$ cat config.mk
export PLATFORM = asap7
export DESIGN_NAME = alu_operand_stage
export DESIGN_NICKNAME = d
export VERILOG_FILES = /design/src/rtl/alu_operand_stage_pkg.sv /design/src/rtl/alu_operand_stage_imm_gen.sv /design/src/rtl/alu_operand_stage.sv
export SDC_FILE = /design/constraint.sdc
export NUM_CORES = 1
export LEC_CHECK = 0
export ABC_AREA = 1
export BUFFER_PORTS_ARGS = -buffer_cell BUFx2_ASAP7_75t_R
export CAP_MARGIN = 0
export CORE_MARGIN = 1
export CORE_UTILIZATION = 46
export CORNER = TC
export CTS_CLUSTER_DIAMETER = 25
export DETAILED_ROUTE_END_ITERATION = 10
export GPL_ROUTABILITY_DRIVEN = 0
export PLACE_DENSITY = 0.84
export SLEW_MARGIN = 10
export SYNTH_ARGS = -nofsm -noshare
export SYNTH_HDL_FRONTEND = slang
export SYNTH_SLANG_ARGS = --single-unit
export TNS_END_PERCENT = 50
$ cat constraint.sdc
# times in ps, capacitances in fF
create_clock -name clk -period 640 [get_ports clk]
set_input_delay 64 -clock clk [delete_from_list [all_inputs] [get_ports clk]]
set_output_delay 64 -clock clk [all_outputs]
set_load 2 [all_outputs]
$ cat src/rtl/alu_operand_stage_pkg.sv
// rtl/alu_operand_stage_pkg.sv - opcode, ALU code constants and funch translation shared by the operand stage
package alu_operand_stage_pkg;

   localparam logic [4:0] OPC_OP     = 5'b01100;
   localparam logic [4:0] OPC_OP_IMM = 5'b00100;
   localparam logic [4:0] OPC_LUI    = 5'b01101;
   localparam logic [4:0] OPC_AUIPC  = 5'b00101;

   localparam logic [6:0] FUNCH_BASE   = 7'b0000000;
   localparam logic [6:0] FUNCH_ALT    = 7'b0100000;
   localparam logic [6:0] FUNCH_MULDIV = 7'b0000001;

   localparam logic [2:0] FUNC_ADD = 3'b000;
   localparam logic [2:0] FUNC_SLL = 3'b001;
   localparam logic [2:0] FUNC_SR  = 3'b101;

   typedef struct packed {
      logic [6:0] funch;
      logic [2:0] func;
   } alu_code_t;

   localparam alu_code_t ALU_ADD = '{funch: FUNCH_BASE, func: FUNC_ADD};

   // The ALU encodes logical right shift with ALT and arithmetic with BASE, the reverse of RISC-V.
   function automatic logic [6:0] translate_shift_funch(input logic [6:0] funct7);
      logic [6:0] res;
      res = funct7;
      if (funct7 == FUNCH_BASE) begin
         res = FUNCH_ALT;
      end else if (funct7 == FUNCH_ALT) begin
         res = FUNCH_BASE;
      end
      return res;
   endfunction

endpackage

$ cat src/rtl/alu_operand_stage_imm_gen.sv
// rtl/alu_operand_stage_imm_gen.sv - combinational I-type, U-type and shift-amount immediate extraction
module alu_operand_stage_imm_gen
   import alu_operand_stage_pkg::*;
#(
   parameter int XLEN = 32
) (
   input  logic [31:12]     instr_hi,
   output logic [XLEN-1:0]  imm_i,
   output logic [XLEN-1:0]  imm_u,
   output logic [4:0]       shamt
);

   assign imm_i = {{(XLEN-12){instr_hi[31]}}, instr_hi[31:20]};
   assign imm_u = {instr_hi[31:12], 12'b0};
   assign shamt = instr_hi[24:20];

endmodule

$ cat src/rtl/alu_operand_stage.sv
// rtl/alu_operand_stage.sv - execute-entry register: decode, operand select with forwarding, ALU code translation
module alu_operand_stage
   import alu_operand_stage_pkg::*;
#(
   parameter int XLEN       = 32,
   parameter bit FWD_ENABLE = 1'b1
) (
   input  logic             clk,
   input  logic             rst,
   input  logic             in_valid,
   output logic             in_ready,
   input  logic [31:0]      instr,
   input  logic [XLEN-1:0]  pc,
   output logic [4:0]       rs1_addr,
   output logic [4:0]       rs2_addr,
   input  logic [XLEN-1:0]  rs1_data,
   input  logic [XLEN-1:0]  rs2_data,
   input  logic             fwd_valid,
   input  logic [4:0]       fwd_rd,
   input  logic [XLEN-1:0]  fwd_data,
   input  logic             flush,
   output logic             out_valid,
   input  logic             out_ready,
   output logic [2:0]       alu_func,
   output logic [6:0]       alu_funch,
   output logic [4:0]       alu_mode,
   output logic [XLEN-1:0]  alu_in1,
   output logic [XLEN-1:0]  alu_in2,
   output logic [4:0]       out_rd,
   output logic             out_illegal
);

   logic [XLEN-1:0] imm_i;
   logic [XLEN-1:0] imm_u;
   logic [4:0]      shamt;

   alu_operand_stage_imm_gen #(.XLEN(XLEN)) u_imm_gen (
      .instr_hi (instr[31:12]),
      .imm_i    (imm_i),
      .imm_u    (imm_u),
      .shamt    (shamt)
   );

   logic unused_instr_size;
   assign unused_instr_size = &{1'b0, instr[1:0]};

   assign rs1_addr = instr[19:15];
   assign rs2_addr = instr[24:20];

   logic [XLEN-1:0] rs1_val;
   logic [XLEN-1:0] rs2_val;

   always_comb begin
      rs1_val = rs1_data;
      rs2_val = rs2_data;
      if (FWD_ENABLE && fwd_valid && (fwd_rd != 5'd0)) begin
         if (fwd_rd == rs1_addr) rs1_val = fwd_data;
         if (fwd_rd == rs2_addr) rs2_val = fwd_data;
      end
      if (rs1_addr == 5'd0) rs1_val = '0;
      if (rs2_addr == 5'd0) rs2_val = '0;
   end

   logic [4:0]      mode;
   logic [2:0]      funct3;
   logic [6:0]      funct7;
   logic            dec_legal;
   alu_code_t       dec_code;
   logic [XLEN-1:0] dec_in1;
   logic [XLEN-1:0] dec_in2;
   logic [4:0]      dec_rd;

   assign mode   = instr[6:2];
   assign funct3 = instr[14:12];
   assign funct7 = instr[31:25];

   always_comb begin
      dec_legal = 1'b0;
      dec_code  = ALU_ADD;
      dec_in1   = '0;
      dec_in2   = '0;
      case (mode)
         OPC_OP: begin
            dec_in1        = rs1_val;
            dec_in2        = rs2_val;
            dec_code.func  = funct3;
            dec_code.funch = funct7;
            dec_legal      = (funct7 == FUNCH_BASE) || (funct7 == FUNCH_MULDIV) ||
                             ((funct7 == FUNCH_ALT) && ((funct3 == FUNC_ADD) || (funct3 == FUNC_SR)));
            if (funct7 != FUNCH_MULDIV) begin
               if (funct3 == FUNC_SR) dec_code.funch = translate_shift_funch(funct7);
               if ((funct3 == FUNC_SLL) || (funct3 == FUNC_SR)) begin
                  dec_in2 = {{(XLEN-5){1'b0}}, rs2_val[4:0]};
               end
            end
         end
         OPC_OP_IMM: begin
            dec_in1        = rs1_val;
            dec_in2        = imm_i;
            dec_code.func  = funct3;
            dec_code.funch = FUNCH_BASE;
            dec_legal      = 1'b1;
            if (funct3 == FUNC_SLL) begin
               dec_in2   = {{(XLEN-5){1'b0}}, shamt};
               dec_legal = (funct7 == FUNCH_BASE);
            end else if (funct3 == FUNC_SR) begin
               dec_in2        = {{(XLEN-5){1'b0}}, shamt};
               dec_legal      = (funct7 == FUNCH_BASE) || (funct7 == FUNCH_ALT);
               dec_code.funch = translate_shift_funch(funct7);
            end
         end
         OPC_LUI: begin
            dec_in2   = imm_u;
            dec_legal = 1'b1;
         end
         OPC_AUIPC: begin
            dec_in1   = pc;
            dec_in2   = imm_u;
            dec_legal = 1'b1;
         end
         default: begin
            dec_legal = 1'b0;
         end
      endcase
      // Illegal encodings collapse to a harmless ADD of zeros with no destination.
      if (!dec_legal) begin
         dec_code = ALU_ADD;
         dec_in1  = '0;
         dec_in2  = '0;
      end
      dec_rd = dec_legal ? instr[11:7] : 5'd0;
   end

   logic            out_valid_q,   out_valid_d;
   logic            out_illegal_q, out_illegal_d;
   alu_code_t       code_q,        code_d;
   logic [4:0]      mode_q,        mode_d;
   logic [XLEN-1:0] in1_q,         in1_d;
   logic [XLEN-1:0] in2_q,         in2_d;
   logic [4:0]      rd_q,          rd_d;
   logic            accept;

   assign in_ready = !flush && (!out_valid_q || out_ready);
   assign accept   = in_valid && in_ready;

   always_comb begin
      out_valid_d   = out_valid_q;
      out_illegal_d = out_illegal_q;
      code_d        = code_q;
      mode_d        = mode_q;
      in1_d         = in1_q;
      in2_d         = in2_q;
      rd_d          = rd_q;
      if (flush) begin
         out_valid_d = 1'b0;
      end else if (accept) begin
         out_valid_d   = 1'b1;
         out_illegal_d = !dec_legal;
         code_d        = dec_code;
         mode_d        = mode;
         in1_d         = dec_in1;
         in2_d         = dec_in2;
         rd_d          = dec_rd;
      end else if (out_ready) begin
         out_valid_d = 1'b0;
      end
   end

   always_ff @(posedge clk) begin
      if (rst) begin
         out_valid_q   <= 1'b0;
         out_illegal_q <= 1'b0;
         code_q        <= '0;
         mode_q        <= '0;
         in1_q         <= '0;
         in2_q         <= '0;
         rd_q          <= '0;
      end else begin
         out_valid_q   <= out_valid_d;
         out_illegal_q <= out_illegal_d;
         code_q        <= code_d;
         mode_q        <= mode_d;
         in1_q         <= in1_d;
         in2_q         <= in2_d;
         rd_q          <= rd_d;
      end
   end

   assign out_valid   = out_valid_q;
   assign out_illegal = out_illegal_q;
   assign alu_func    = code_q.func;
   assign alu_funch   = code_q.funch;
   assign alu_mode    = mode_q;
   assign alu_in1     = in1_q;
   assign alu_in2     = in2_q;
   assign out_rd      = rd_q;

endmodule

==> summary.txt, run 1 <==
Timing
  • Worst rel slew slack: a little under a quarter
  • Final worst-path setup slack: around 280 ps
  • RSZ-0062 raised after global routing: false
  • Fin crit period: 361.9 ps
  • Hold Slack: 19.37 ps
  • Slew @ Worst Pin: approximately 240 ps
  • F_max: 2763 MHz
  • Final clock skew: 4.635 ps
  • Setup_tns: 0 ps
  • Slew Viols, Final: 0
  • Final setup vio count: 0
  • Final Hold Fails: 0
  • Final worst path period share: 56.55%

Synthesis
  • Sequential-to-total area share from yosys stat: 23.46%
  • Main synth FF type: DFFHQNx1
  • Async SR Flop Fraction: 0%
  • Synthesized area: 100.7 µm²
  • Yosys reg bits: a little over 80
  • Distinct cells, synth: 27
  • Synth Instances: 851
  • Number of synthesis warnings: 1
  • Mean Syn Cell Area: approximately 0.12 µm²

Critical path
  • Startpoint type of the worst setup path: flip-flop
  • Critical-path cell list: OR2x2, AND2x2, BUFx2
  • Worst path arrival time: 298 ps
  • Type of the worst setup path: reg -> out
  • Req. time, crit path: 576 ps
  • Critical path fanouts, max: 45
  • Crit path capture type: primary output
  • Slowest-stage cell, CP: AND2x2
  • Worst path max stage delay: 81 ps

Placed design
  • Pre-CTS WS: 224.9 ps
  • Area after DPL: ~120 µm²
  • Port Buffer Count: 260
  • HPWL after detailed placement: 2.131 mm

Power and ir drop
  • Leak: 102.6 nW
  • Total design power: 363.3 µW
  • VDD IR max: 1.333 mV
  • PwrDens: between 3000 and 4000 nW/µm²

Final layout
  • Fin area: 120.0 µm²
  • Area grow syn2layout: 19.19%
  • Multi-input logic area: 65.09 µm²
  • Antenna cells: 0
  • Share of cells above drive strength 1: 34.22%
  • Fin nets: 1224
  • Fill cells: around 1100
  • Area occupied by registers: 23.62 µm²

Drt
  • Total number of vias: 8430
  • Drt total wl: around 2.8 mm
  • Drt first pass iters: 6
  • M2 Wirelength: 993 µm
  • Iteration-0 DRC Markers: 129
  • DR WL/cell: 2.366 µm
  • Drt drc: 0
  • DRT antenna net count: 0
  • M4 wire len: between 300 and 400 µm
  • M3 wire length: about 1.2 mm
  • Routed vias/inst: 7.230

Die
  • Starting Density: 46.84%
  • Num ports: 268
  • Die H: 16.79 µm
  • DIE AREA: approximately 280 µm²
  • Total core area: 214.9 µm²
  • Row Count: 54
  • Die W: 16.79 µm

CTS
  • PostCTS Resize Cnt: 0
  • Post-CTS setup buffer count: 0
  • Post-CTS Hold Buffers: 0
  • Worst-case clock buffer depth: 2
  • Num CTS Buffers: 9
  • Root buf cell: BUFx4
  • Clock Sinks: 81
  • CTS tree: built
  • Clock Pin Slew Worst Setup and Hold Paths: 27 ps
  • H-tree depth: 3
  • Clk Latency, worst-skew pair: ~65 ps

GRT
  • Gr ovfl total: 0
  • Tot GR Track Use: between 10% and 20%
  • Largest net degree at the start of global routing: 75
  • Vias in the first global route: just over 8000
  • First-pass GRT wire length: 4.161 mm

Flow run
  • Max_cap viols: 0

Status
  • Status: finished, final reports clean

Min path
  • Min-Delay Path Class: in -> reg
==> critical path, delay by kind of cell, from the launching register on <==
family | cells | cell delay (ps)
simple gates | 2 | 107
buf+inv | 1 | 48
flops | 1 | 59
==> cell usage after synthesis (all sizes together), types with 2 or more instances <==
| library cell | number | area, µm² |
|---|---|---|
| AND2 | 38 | 3.324 |
| AND4 | 2 | 0.2041 |
| AO21 | 77 | 6.736 |
| AOI21 | 141 | 16.45 |
| AOI211 | 3 | 0.5249 |
| BUF | 89 | 6.867 |
| DFFHQN | 81 | 23.62 |
| INV | 116 | 5.074 |
| NAND2 | 20 | 1.866 |
| NAND3 | 68 | 10.91 |
| NOR2 | 28 | 2.508 |
| OA21 | 10 | 1.021 |
| OAI21 | 133 | 15.51 |
| OAI22 | 19 | 2.770 |
| OR2 | 3 | 0.2624 |
| OR3 | 5 | 0.4374 |
| XNOR2 | 6 | 0.9623 |
| XOR2 | 8 | 1.283 |
==> metrics by stage <==
stage,util [%],instances
floorplan,-,855
global placement,54.73,1150
detailed placement,54.73,1150
CTS,55.83,1166
global route,55.83,1166
finish,55.83,1166
==> final cells by class <==
type | instances | area share, %
multi-input cells | 564 | 54.24
flip-flops and latches | 81 | 19.68
repair buffers | 276 | 17.07
inverters | 116 | 4.228
well taps | 108 | 2.625
clock buffers | 15 | 1.908
tie cells | 5 | 0.1823
clock inverters | 1 | 0.06075
==> power breakdown <==
group	total, mW	switching (mW)	internal, mW
clock network	0.126	0.0553	0.0703
logic	0.0872	0.0571	0.0301
registers	0.150	0.000410	0.150
total	0.363	0.113	0.250
==> path summary, 6_finish.rpt <==
check / from / end / slack (ps) / cells after the start
setup / recovery: out_valid / in_ready / 278 / 3
hold / removal: instr[8] / out_rd[1] / 19 / 3
setup reg to reg: out_valid / alu_in1[27] / 297 / 7
hold reg to reg: out_illegal / out_illegal / 61 / 1
==> cells in the final DEF, fill, tap and decap left out, types with 2 or more instances in the layout <==
| cell | instances |
|---|---|
| AND4x1 | 2 |
| OAI22x1 | 19 |
| AOI211x1 | 3 |
| BUFx6f | 2 |
| DFFHQNx1 | 81 |
| OR2x2 | 3 |
| BUFx2 | 259 |
| NAND3x1 | 68 |
| XNOR2x2 | 6 |
| XOR2x2 | 8 |
| INVx1 | 116 |
| AOI21x1 | 141 |
| AND2x2 | 38 |
| OR3x1 | 5 |
| OAI21x1 | 133 |
| NAND2x2 | 2 |
| TIELOx1 | 5 |
| AO21x1 | 76 |
| NOR2x1 | 27 |
| BUFx3 | 15 |
| NAND2x1 | 18 |
| BUFx10 | 4 |
| BUFx4 | 9 |
| OA21x2 | 10 |
==> per-layer routing <==
metal,share of wire (%),track usage (%)
M3,44,21.21
M7,0,0
M6,0,0
M5,6.9,4.883
M4,13,4.812
M2,36,26.36
==> registers in the layout, summed over array words and instances, names as in the netlist <==
| register | flops |
|---|---|
| alu_mode | 5 |
| alu_in2 | 32 |
| alu_funch | 2 |
| out_illegal | 1 |
| out_rd | 5 |
| out_valid | 1 |
| alu_func | 3 |
| alu_in1 | 32 |
==> cell families after synthesis <==
group                  share of synthesized area, %
flip-flops                                    23.46
AND/OR/NAND/NOR                               19.57
AO/OA/AOI/OAI                                 42.84
other                                       0.04345
XOR/XNOR                                      2.230
buffers and inverters                         11.86
Power figures use the tool's default switching activity.
==> run 2: changes to the inputs <==
==> constraint.sdc (replaced) <==
# times in ps, capacitances in fF
create_clock -name clk -period 370 [get_ports clk]
set_input_delay 37 -clock clk [delete_from_list [all_inputs] [get_ports clk]]
set_output_delay 37 -clock clk [all_outputs]
set_load 2 [all_outputs]
==> run 2 against run 1 <==
Clock skew is 0.20 ps lower. Utilization is 0.96 points higher. Flip-flop and latch count stayed put. Total power grew 75%. Clock power is 75% higher. Worst hold slack worse by 13 ps. Global-route usage grew 0.18 points. Critical path type is now reg -> reg. Critical endpoint is now alu_in1[12].
==> summary.txt, run 2 (synthesized netlist as in run 1, its figures left out) <==
Drt
  • Routed vias/inst: 7.226 (about the same)
  • DR WL/cell: 2.362 µm (-0.18%)
  • M2 Wirelength: 993 µm (unchanged)
  • M3 wire length: 1.223 mm (+1.2%)
  • Drt drc: 0 (unchanged)
  • M4 wire len: 379 µm (+3.8%)
  • Iteration-0 DRC Markers: 112 (-13%)
  • Drt total wl: 2.799 mm (+1.4%)
  • DRT antenna net count: 0 (unchanged)
  • Total number of vias: 8563 (+1.6%)
  • Drt first pass iters: 6 (unchanged)

Critical path
  • Startpoint type of the worst setup path: flip-flop
  • Slowest-stage cell, CP: DFFHQNx1
  • Most used cell along the critical path: AOI21x1
  • Req. time, crit path: 419 ps (-157 ps)
  • Worst path arrival time: 390 ps (+92 ps)
  • Buf/Inv on CP: 2 (+1)
  • Reg2reg path depth: 7 (unchanged)
  • Reg-to-Reg Start: out_valid
  • Type of the worst setup path: reg -> reg
  • Worst path max stage delay: 58 ps (-23 ps)
  • Top Family by Delay on Critical Path: buffers and inverters
  • Flop-to-flop setup slack: 29 ps (-268 ps)
  • Critical path fanouts, max: 41 (-8.9%)
  • Crit path capture type: flip-flop
  • Critical R2R Capture: alu_in1[12]
  • Critical-path cell list: OR2x2, AND3x1, INVx1, AOI21x1, BUFx6f, OAI21x1, AOI21x1

Timing
  • Slew Viols, Final: 0 (unchanged)
  • Slew @ Worst Pin: 220.0 ps (-23.22 ps)
  • Fin crit period: 341.2 ps
  • RSZ-0062 raised after global routing: false
  • Setup_tns: 0 ps (unchanged)
  • F_max: 2931 MHz
  • Final worst path period share: just over 90%
  • Final Hold Fails: 0 (unchanged)
  • Final setup vio count: 0 (unchanged)
  • Final clock skew: 4.438 ps (-0.1968 ps)
  • Worst rel slew slack: 31.26% (+7.3 points)
  • Final worst-path setup slack: 28.79 ps (-249.3 ps)

Power and ir drop
  • PwrDens: 5210 nW/µm² (+72%)
  • Leak: 106.0 nW (+3.3%)
  • VDD IR max: 1.992 mV (+49%)
  • Total design power: 635.9 µW (+75%)

Die
  • Num ports: 268 (unchanged)
  • Die W: 16.79 µm (unchanged)
  • Die H: 16.79 µm (unchanged)
  • Total core area: 214.9 µm² (unchanged)
  • Row Count: 54 (unchanged)
  • DIE AREA: 282.0 µm² (unchanged)
  • Starting Density: 46.84% (unchanged)

CTS
  • Post-CTS setup buffer count: 0 (unchanged)
  • Clock Pin Slew Worst Setup and Hold Paths: 32 ps (+5 ps)
  • CTS tree: built
  • Root buf cell: BUFx4
  • Num CTS Buffers: 9 (unchanged)
  • H-tree depth: 3 (unchanged)
  • Worst-case clock buffer depth: 2 (unchanged)
  • Clock Sinks: 81 (unchanged)
  • Clk Latency, worst-skew pair: 65 ps (about the same)

Placed design
  • Placed cell count: 1157 (+0.61%)
  • Area after DPL: 118.8 µm² (+1.0%)
  • Pre-CTS WS: 51.43 ps (-173.5 ps)
  • HPWL after detailed placement: 2.180 mm (+2.3%)
  • Port Buffer Count: 260 (unchanged)

GRT
  • Vias in the first global route: 8060 (-0.19%)
  • Largest net degree at the start of global routing: 75 (unchanged)
  • Gr ovfl total: 0 (unchanged)
  • First-pass GRT wire length: 4.221 mm (+1.4%)
  • Tot GR Track Use: 11.81% (+0.18 points)

Min path
  • Worst Hold Path EP: alu_in1[11]
  • Min-Delay Path Class: in -> reg
  • Hold depth: 5 (+2)
  • HP Start: rs1_data[11]

Final layout
  • Area grow syn2layout: 21.25%
  • Antenna cells: 0 (unchanged)
  • Commonest non-fill, non-tap cells in the layout: BUFx2, AOI21x1, OAI21x1
  • Fin nets: 1243 (+1.6%)
  • Fin area: 122.1 µm² (+1.7%)
  • Final instance count without filler cells: 1185 (+1.6%)
  • Share of cells above drive strength 1: 35.38% (+1.2 points)
  • Most common cell after layout, fill and taps aside: BUFx2

Status
  • Status: finished, final reports clean

Flow run
  • Max_cap viols: 0 (unchanged)
-- run 2: how the worst max path moves through the flow --
| stage | cells after the start | end | slack (ps) | startpoint |
|---|---|---|---|---|
| 6_report | 7 | alu_in1[12] | 29 | out_valid |
| 5_1_grt | 7 | alu_in1[17] | 22 | out_valid |
| 4_1_cts | 7 | alu_in1[25] | 45 | out_valid |
| 3_5_place_dp | 7 | alu_in1[25] | 51 | out_valid |
| 3_3_place_gp | 10 | alu_in2[27] | 54 | instr[29] |
| 2_1_floorplan | 8 | alu_in1[17] | 86 | out_valid |
-- run 2: final cells by class --
| class | count | area (µm²) |
|---|---|---|
| clock buffer | 15 | 2.260 |
| timing repair buffer | 295 | 22.56 |
| inverter | 116 | 5.074 |
| sequential | 81 | 23.62 |
| clock inverter | 1 | 0.1021 |
| multi-input combinational | 564 | 65.09 |
| tie | 5 | 0.2187 |
| tap | 108 | 3.149 |
| fill | 1129 | 92.87 |
-- run 2: routing by layer --
| metal | vias to the layer above | part of all wire [%] | track usage, % |
|---|---|---|---|
| M7 | - | 0 | 0 |
| M6 | 0 | 0 | 0 |
| M5 | 0 | 7.3 | 5.258 |
| M4 | 175 | 14 | 4.742 |
| M3 | 658 | 44 | 21.27 |
| M2 | 4456 | 35 | 27.00 |
| M1 | 3274 | - | - |
-- run 2: where the power goes --
group          leakage (nW)  total (mW)  switching (mW)  internal, mW
sequential             17.7       0.260        0.000703         0.259
combinational          85.1       0.156           0.100        0.0561
clock                  3.21       0.220          0.0990         0.121
total                   106       0.636           0.200         0.436
-- run 2: worst min-delay path: stages --
cell     delay [ps]
BUFx2            16
OAI21x1           7
AOI21x1           9
OAI21x1          13
AOI21x1          10
-- run 2: what timing repair did --
item / CTS / global route
hold buffers: 12 / 0
endpoints found under the hold margin: 13 / 0
resized for setup: 0 / 0
-- run 2: metrics by stage --
stage	hold slack (ps)	utilization [%]
after floorplan	46.47	-
after global placement	57.15	55.28
after detailed placement	57.30	55.28
after CTS	5.557	56.79
after global routing	3.616	56.79
final	5.920	56.79
==> run 3: changes to the inputs <==
--- a/config.mk
+++ b/config.mk
@@ -5,7 +5,6 @@
 export SDC_FILE = /design/constraint.sdc
 export NUM_CORES = 1
 export LEC_CHECK = 0
-export ABC_AREA = 1
 export BUFFER_PORTS_ARGS = -buffer_cell BUFx2_ASAP7_75t_R
 export CAP_MARGIN = 0
 export CORE_MARGIN = 1
@@ -14,7 +13,7 @@
 export CTS_CLUSTER_DIAMETER = 25
 export DETAILED_ROUTE_END_ITERATION = 10
 export GPL_ROUTABILITY_DRIVEN = 0
-export PLACE_DENSITY = 0.84
+export PLACE_DENSITY = 0.86
 export SLEW_MARGIN = 10
 export SYNTH_ARGS = -nofsm -noshare
 export SYNTH_HDL_FRONTEND = slang
==> run 3 against run 2 <==
Count of clock-buffer cells in the layout fell by 2. Routed wire length shrank 4.1%. Sequential power barely moved. Total power fell by 7.1%. Worst setup slack improved by 25 ps. Register-to-register slack better by 25 ps. Sequential share of layout area rose by 2.9 points. Design area fell by 13%. Combinational power is 19% lower. Critical path depth fell by 1. Area after synthesis down 14%. Clock skew is 0.13 ps lower. Critical endpoint is now alu_in1[22].
==> summary.txt, run 3 <==
Status
  • Status: finished, final reports clean

Drt
  • Drt first pass iters: 4 (-2)
  • Drt total wl: 2.684 mm (-4.1%)
  • Routed vias/inst: 7.803 (+8.0%)
  • Total number of vias: 8209 (-4.1%)
  • DR WL/cell: 2.551 µm (+8.0%)
  • Iteration-0 DRC Markers: 259 (+130%)
  • DRT antenna net count: 0 (unchanged)
  • Drt drc: 0 (unchanged)

Synthesis
  • Async SR Flop Fraction: 0% (unchanged)
  • Cell with the most instances after synthesis: AND3x1
  • Distinct cells, synth: 31 (+15%)
  • Synth Instances: 727 (-15%)
  • Synthesized area: 86.26 µm² (-14%)
  • Yosys reg bits: 81 (unchanged)
  • Top cells by area, synth: DFFHQNx1, AND3x1, OAI21x1
  • Number of synthesis warnings: 1 (unchanged)
  • Main synth FF type: DFFHQNx1
  • Sequential-to-total area share from yosys stat: 27.38% (+3.9 points)
  • Area leader, netlist: DFFHQNx1
  • Share of the synthesized area in the top cell type: 27.38% (+3.9 points)
  • Top cells by count, synth: AND3x1, INVx1, DFFHQNx1
  • Mean Syn Cell Area: 0.1186 µm² (+0.29%)

Power and ir drop
  • Leak: 106.5 nW (+0.40%)
  • VDD IR max: 1.678 mV (-16%)
  • PwrDens: 5558 nW/µm² (+6.7%)
  • Total design power: 590.8 µW (-7.1%)

Critical path
  • Top Family by Delay on Critical Path: simple AND/OR/NAND/NOR gates
  • Critical path fanouts, max: 65 (+59%)
  • Startpoint type of the worst setup path: flip-flop
  • Worst path max stage delay: 73 ps (+15 ps)
  • Flop-to-flop setup slack: 54 ps (+25 ps)
  • Req. time, crit path: 424 ps (+5 ps)
  • Worst path arrival time: 370 ps (-20 ps)
  • Buf/Inv on CP: 1 (-1)
  • Type of the worst setup path: reg -> reg
  • Most used cell along the critical path: NOR2x1
  • Reg-to-Reg Start: out_valid
  • Critical-path cell list: NOR2x1, NOR2x1, NAND2x1, BUFx3, AO221x1, AND3x2
  • Reg2reg path depth: 6 (-1)
  • Crit path capture type: flip-flop
  • Critical R2R Capture: alu_in1[22]
  • Slowest-stage cell, CP: BUFx3

Final layout
  • Most common cell after layout, fill and taps aside: BUFx2
  • Share of cells above drive strength 1: 47.58% (+12 points)
  • Antenna cells: 0 (unchanged)
  • Commonest non-fill, non-tap cells in the layout: BUFx2, AND3x1, INVx1
  • Area grow syn2layout: 23.23%
  • Final instance count without filler cells: 1052 (-11%)
  • Fin nets: 1118 (-10%)
  • Layout Utilization: 57.63% (+0.84 points)

CTS
  • Num CTS Buffers: 9 (unchanged)
  • PostCTS Resize Cnt: 0 (unchanged)
  • Clock Pin Slew Worst Setup and Hold Paths: 28 ps (-4 ps)
  • Post-CTS Hold Buffers: 1 (-11)
  • H-tree depth: 3 (unchanged)
  • Root buf cell: BUFx4
  • Worst-case clock buffer depth: 2 (unchanged)
  • Post-CTS setup buffer count: 0 (unchanged)
  • Clock Sinks: 81 (unchanged)
  • Clk Latency, worst-skew pair: 66 ps (about the same)
  • CTS tree: built

Placed design
  • Port Buffer Count: 260 (unchanged)
  • Placed cell count: 1031 (-11%)
  • HPWL after detailed placement: 2.015 mm (-7.6%)

Timing
  • Final Hold Fails: 0 (unchanged)
  • F_max: 3164 MHz (+7.9%)
  • Final worst path period share: 85.43% (-6.8 points)
  • Setup_tns: 0 ps (unchanged)
  • Hold Slack: 3.884 ps (-2.037 ps)
  • Final setup vio count: 0 (unchanged)
  • Worst rel slew slack: 53.19% (+22 points)
  • Final clock skew: 4.303 ps (-0.1346 ps)
  • Slew Viols, Final: 0 (unchanged)
  • Slew @ Worst Pin: 149.8 ps (-70.20 ps)
  • RSZ-0062 raised after global routing: false
  • Fin crit period: 316.1 ps (-25.11 ps)

GRT
  • Vias in the first global route: 7573 (-6.0%)
  • First-pass GRT wire length: 4.001 mm (-5.2%)
  • Tot GR Track Use: 12.92% (+1.1 points)
  • Gr ovfl total: 0 (unchanged)
  • Largest net degree at the start of global routing: 66 (-12%)

Die
  • DIE AREA: 246.3 µm² (-13%)
  • Total core area: 184.4 µm² (-14%)
  • Die W: 15.69 µm (-6.6%)
  • Die H: 15.69 µm (-6.6%)
  • Starting Density: 46.77% (-0.072 points)
  • Row Count: 50 (-7.4%)
  • Num ports: 268 (unchanged)

Flow run
  • Max_cap viols: 0 (unchanged)

Min path
  • Min-Delay Path Class: in -> reg
  • Hold depth: 4 (-1)
  • HP Start: instr[10]
  • Worst Hold Path EP: out_rd[3]
[run 3: worst max-delay path by stage]
| stage | start | endpoint | slack, ps | cells after the start |
|---|---|---|---|---|
| final | out_valid | alu_in1[22] | 54 | 6 |
| after detailed placement | instr[27] | alu_in2[8] | 24 | 8 |
| after global placement | instr[27] | alu_in2[7] | 27 | 8 |
| after global routing | out_valid | alu_in1[4] | 49 | 6 |
| after floorplan | instr[27] | alu_in1[10] | 94 | 8 |
| after CTS | out_valid | alu_in1[4] | 64 | 6 |
[run 3: routing by layer]
layer  routed length, µm  track usage [%]  part of all wire, %  vias to the layer above
M5                   185            6.133                  6.9                        0
M6                     0                0                    0                        0
M3                  1212            24.54                   45                      763
M1                     -                -                    -                     3072
M4                   430            5.772                   16                      146
M7                     0                0                    0                        -
M2                   856            26.98                   32                     4228
[run 3: kinds of logic after synthesis]
| logic type | synth area share [%] |
|---|---|
| DFF | 27.38 |
| other | 0.05071 |
| buffers and inverters | 13.54 |
| and+or+nand+nor | 18.68 |
| AOI/OAI and AO/OA | 37.19 |
| xor gates and xnor gates | 3.161 |
[run 3: power by group]
group | switching [mW] | leakage [nW] | internal (mW)
clock | 0.102 | 2.85 | 0.101
sequential | 0.000658 | 17.7 | 0.259
combinational | 0.0652 | 85.9 | 0.0621
total | 0.168 | 106 | 0.422
[run 3: worst min-delay path: cells and delay by family]
kind / cells / cell delay, ps
buffers and inverters: 2 / 23
and+or+nand+nor: 1 / 18
AOI/OAI and AO/OA: 1 / 8
[run 3: per-stage QoR]
step,setup WS [ps],instance area (µm²)
2_1_floorplan,93.55,86.43
3_3_place_gp,26.76,103.6
3_5_place_dp,24.14,103.6
4_1_cts,63.69,106.0
5_1_grt,48.50,106.3
6_report,53.90,106.3
[run 3: area by class of cell]
class | instances | area (µm²)
fill | 1019 | 78.15
multi-input combinational | 463 | 50.91
sequential | 81 | 23.62
timing repair buffer | 291 | 22.06
inverter | 96 | 4.214
tap | 100 | 2.916
clock buffer | 13 | 1.837
clock inverter | 3 | 0.5103
tie | 5 | 0.2187
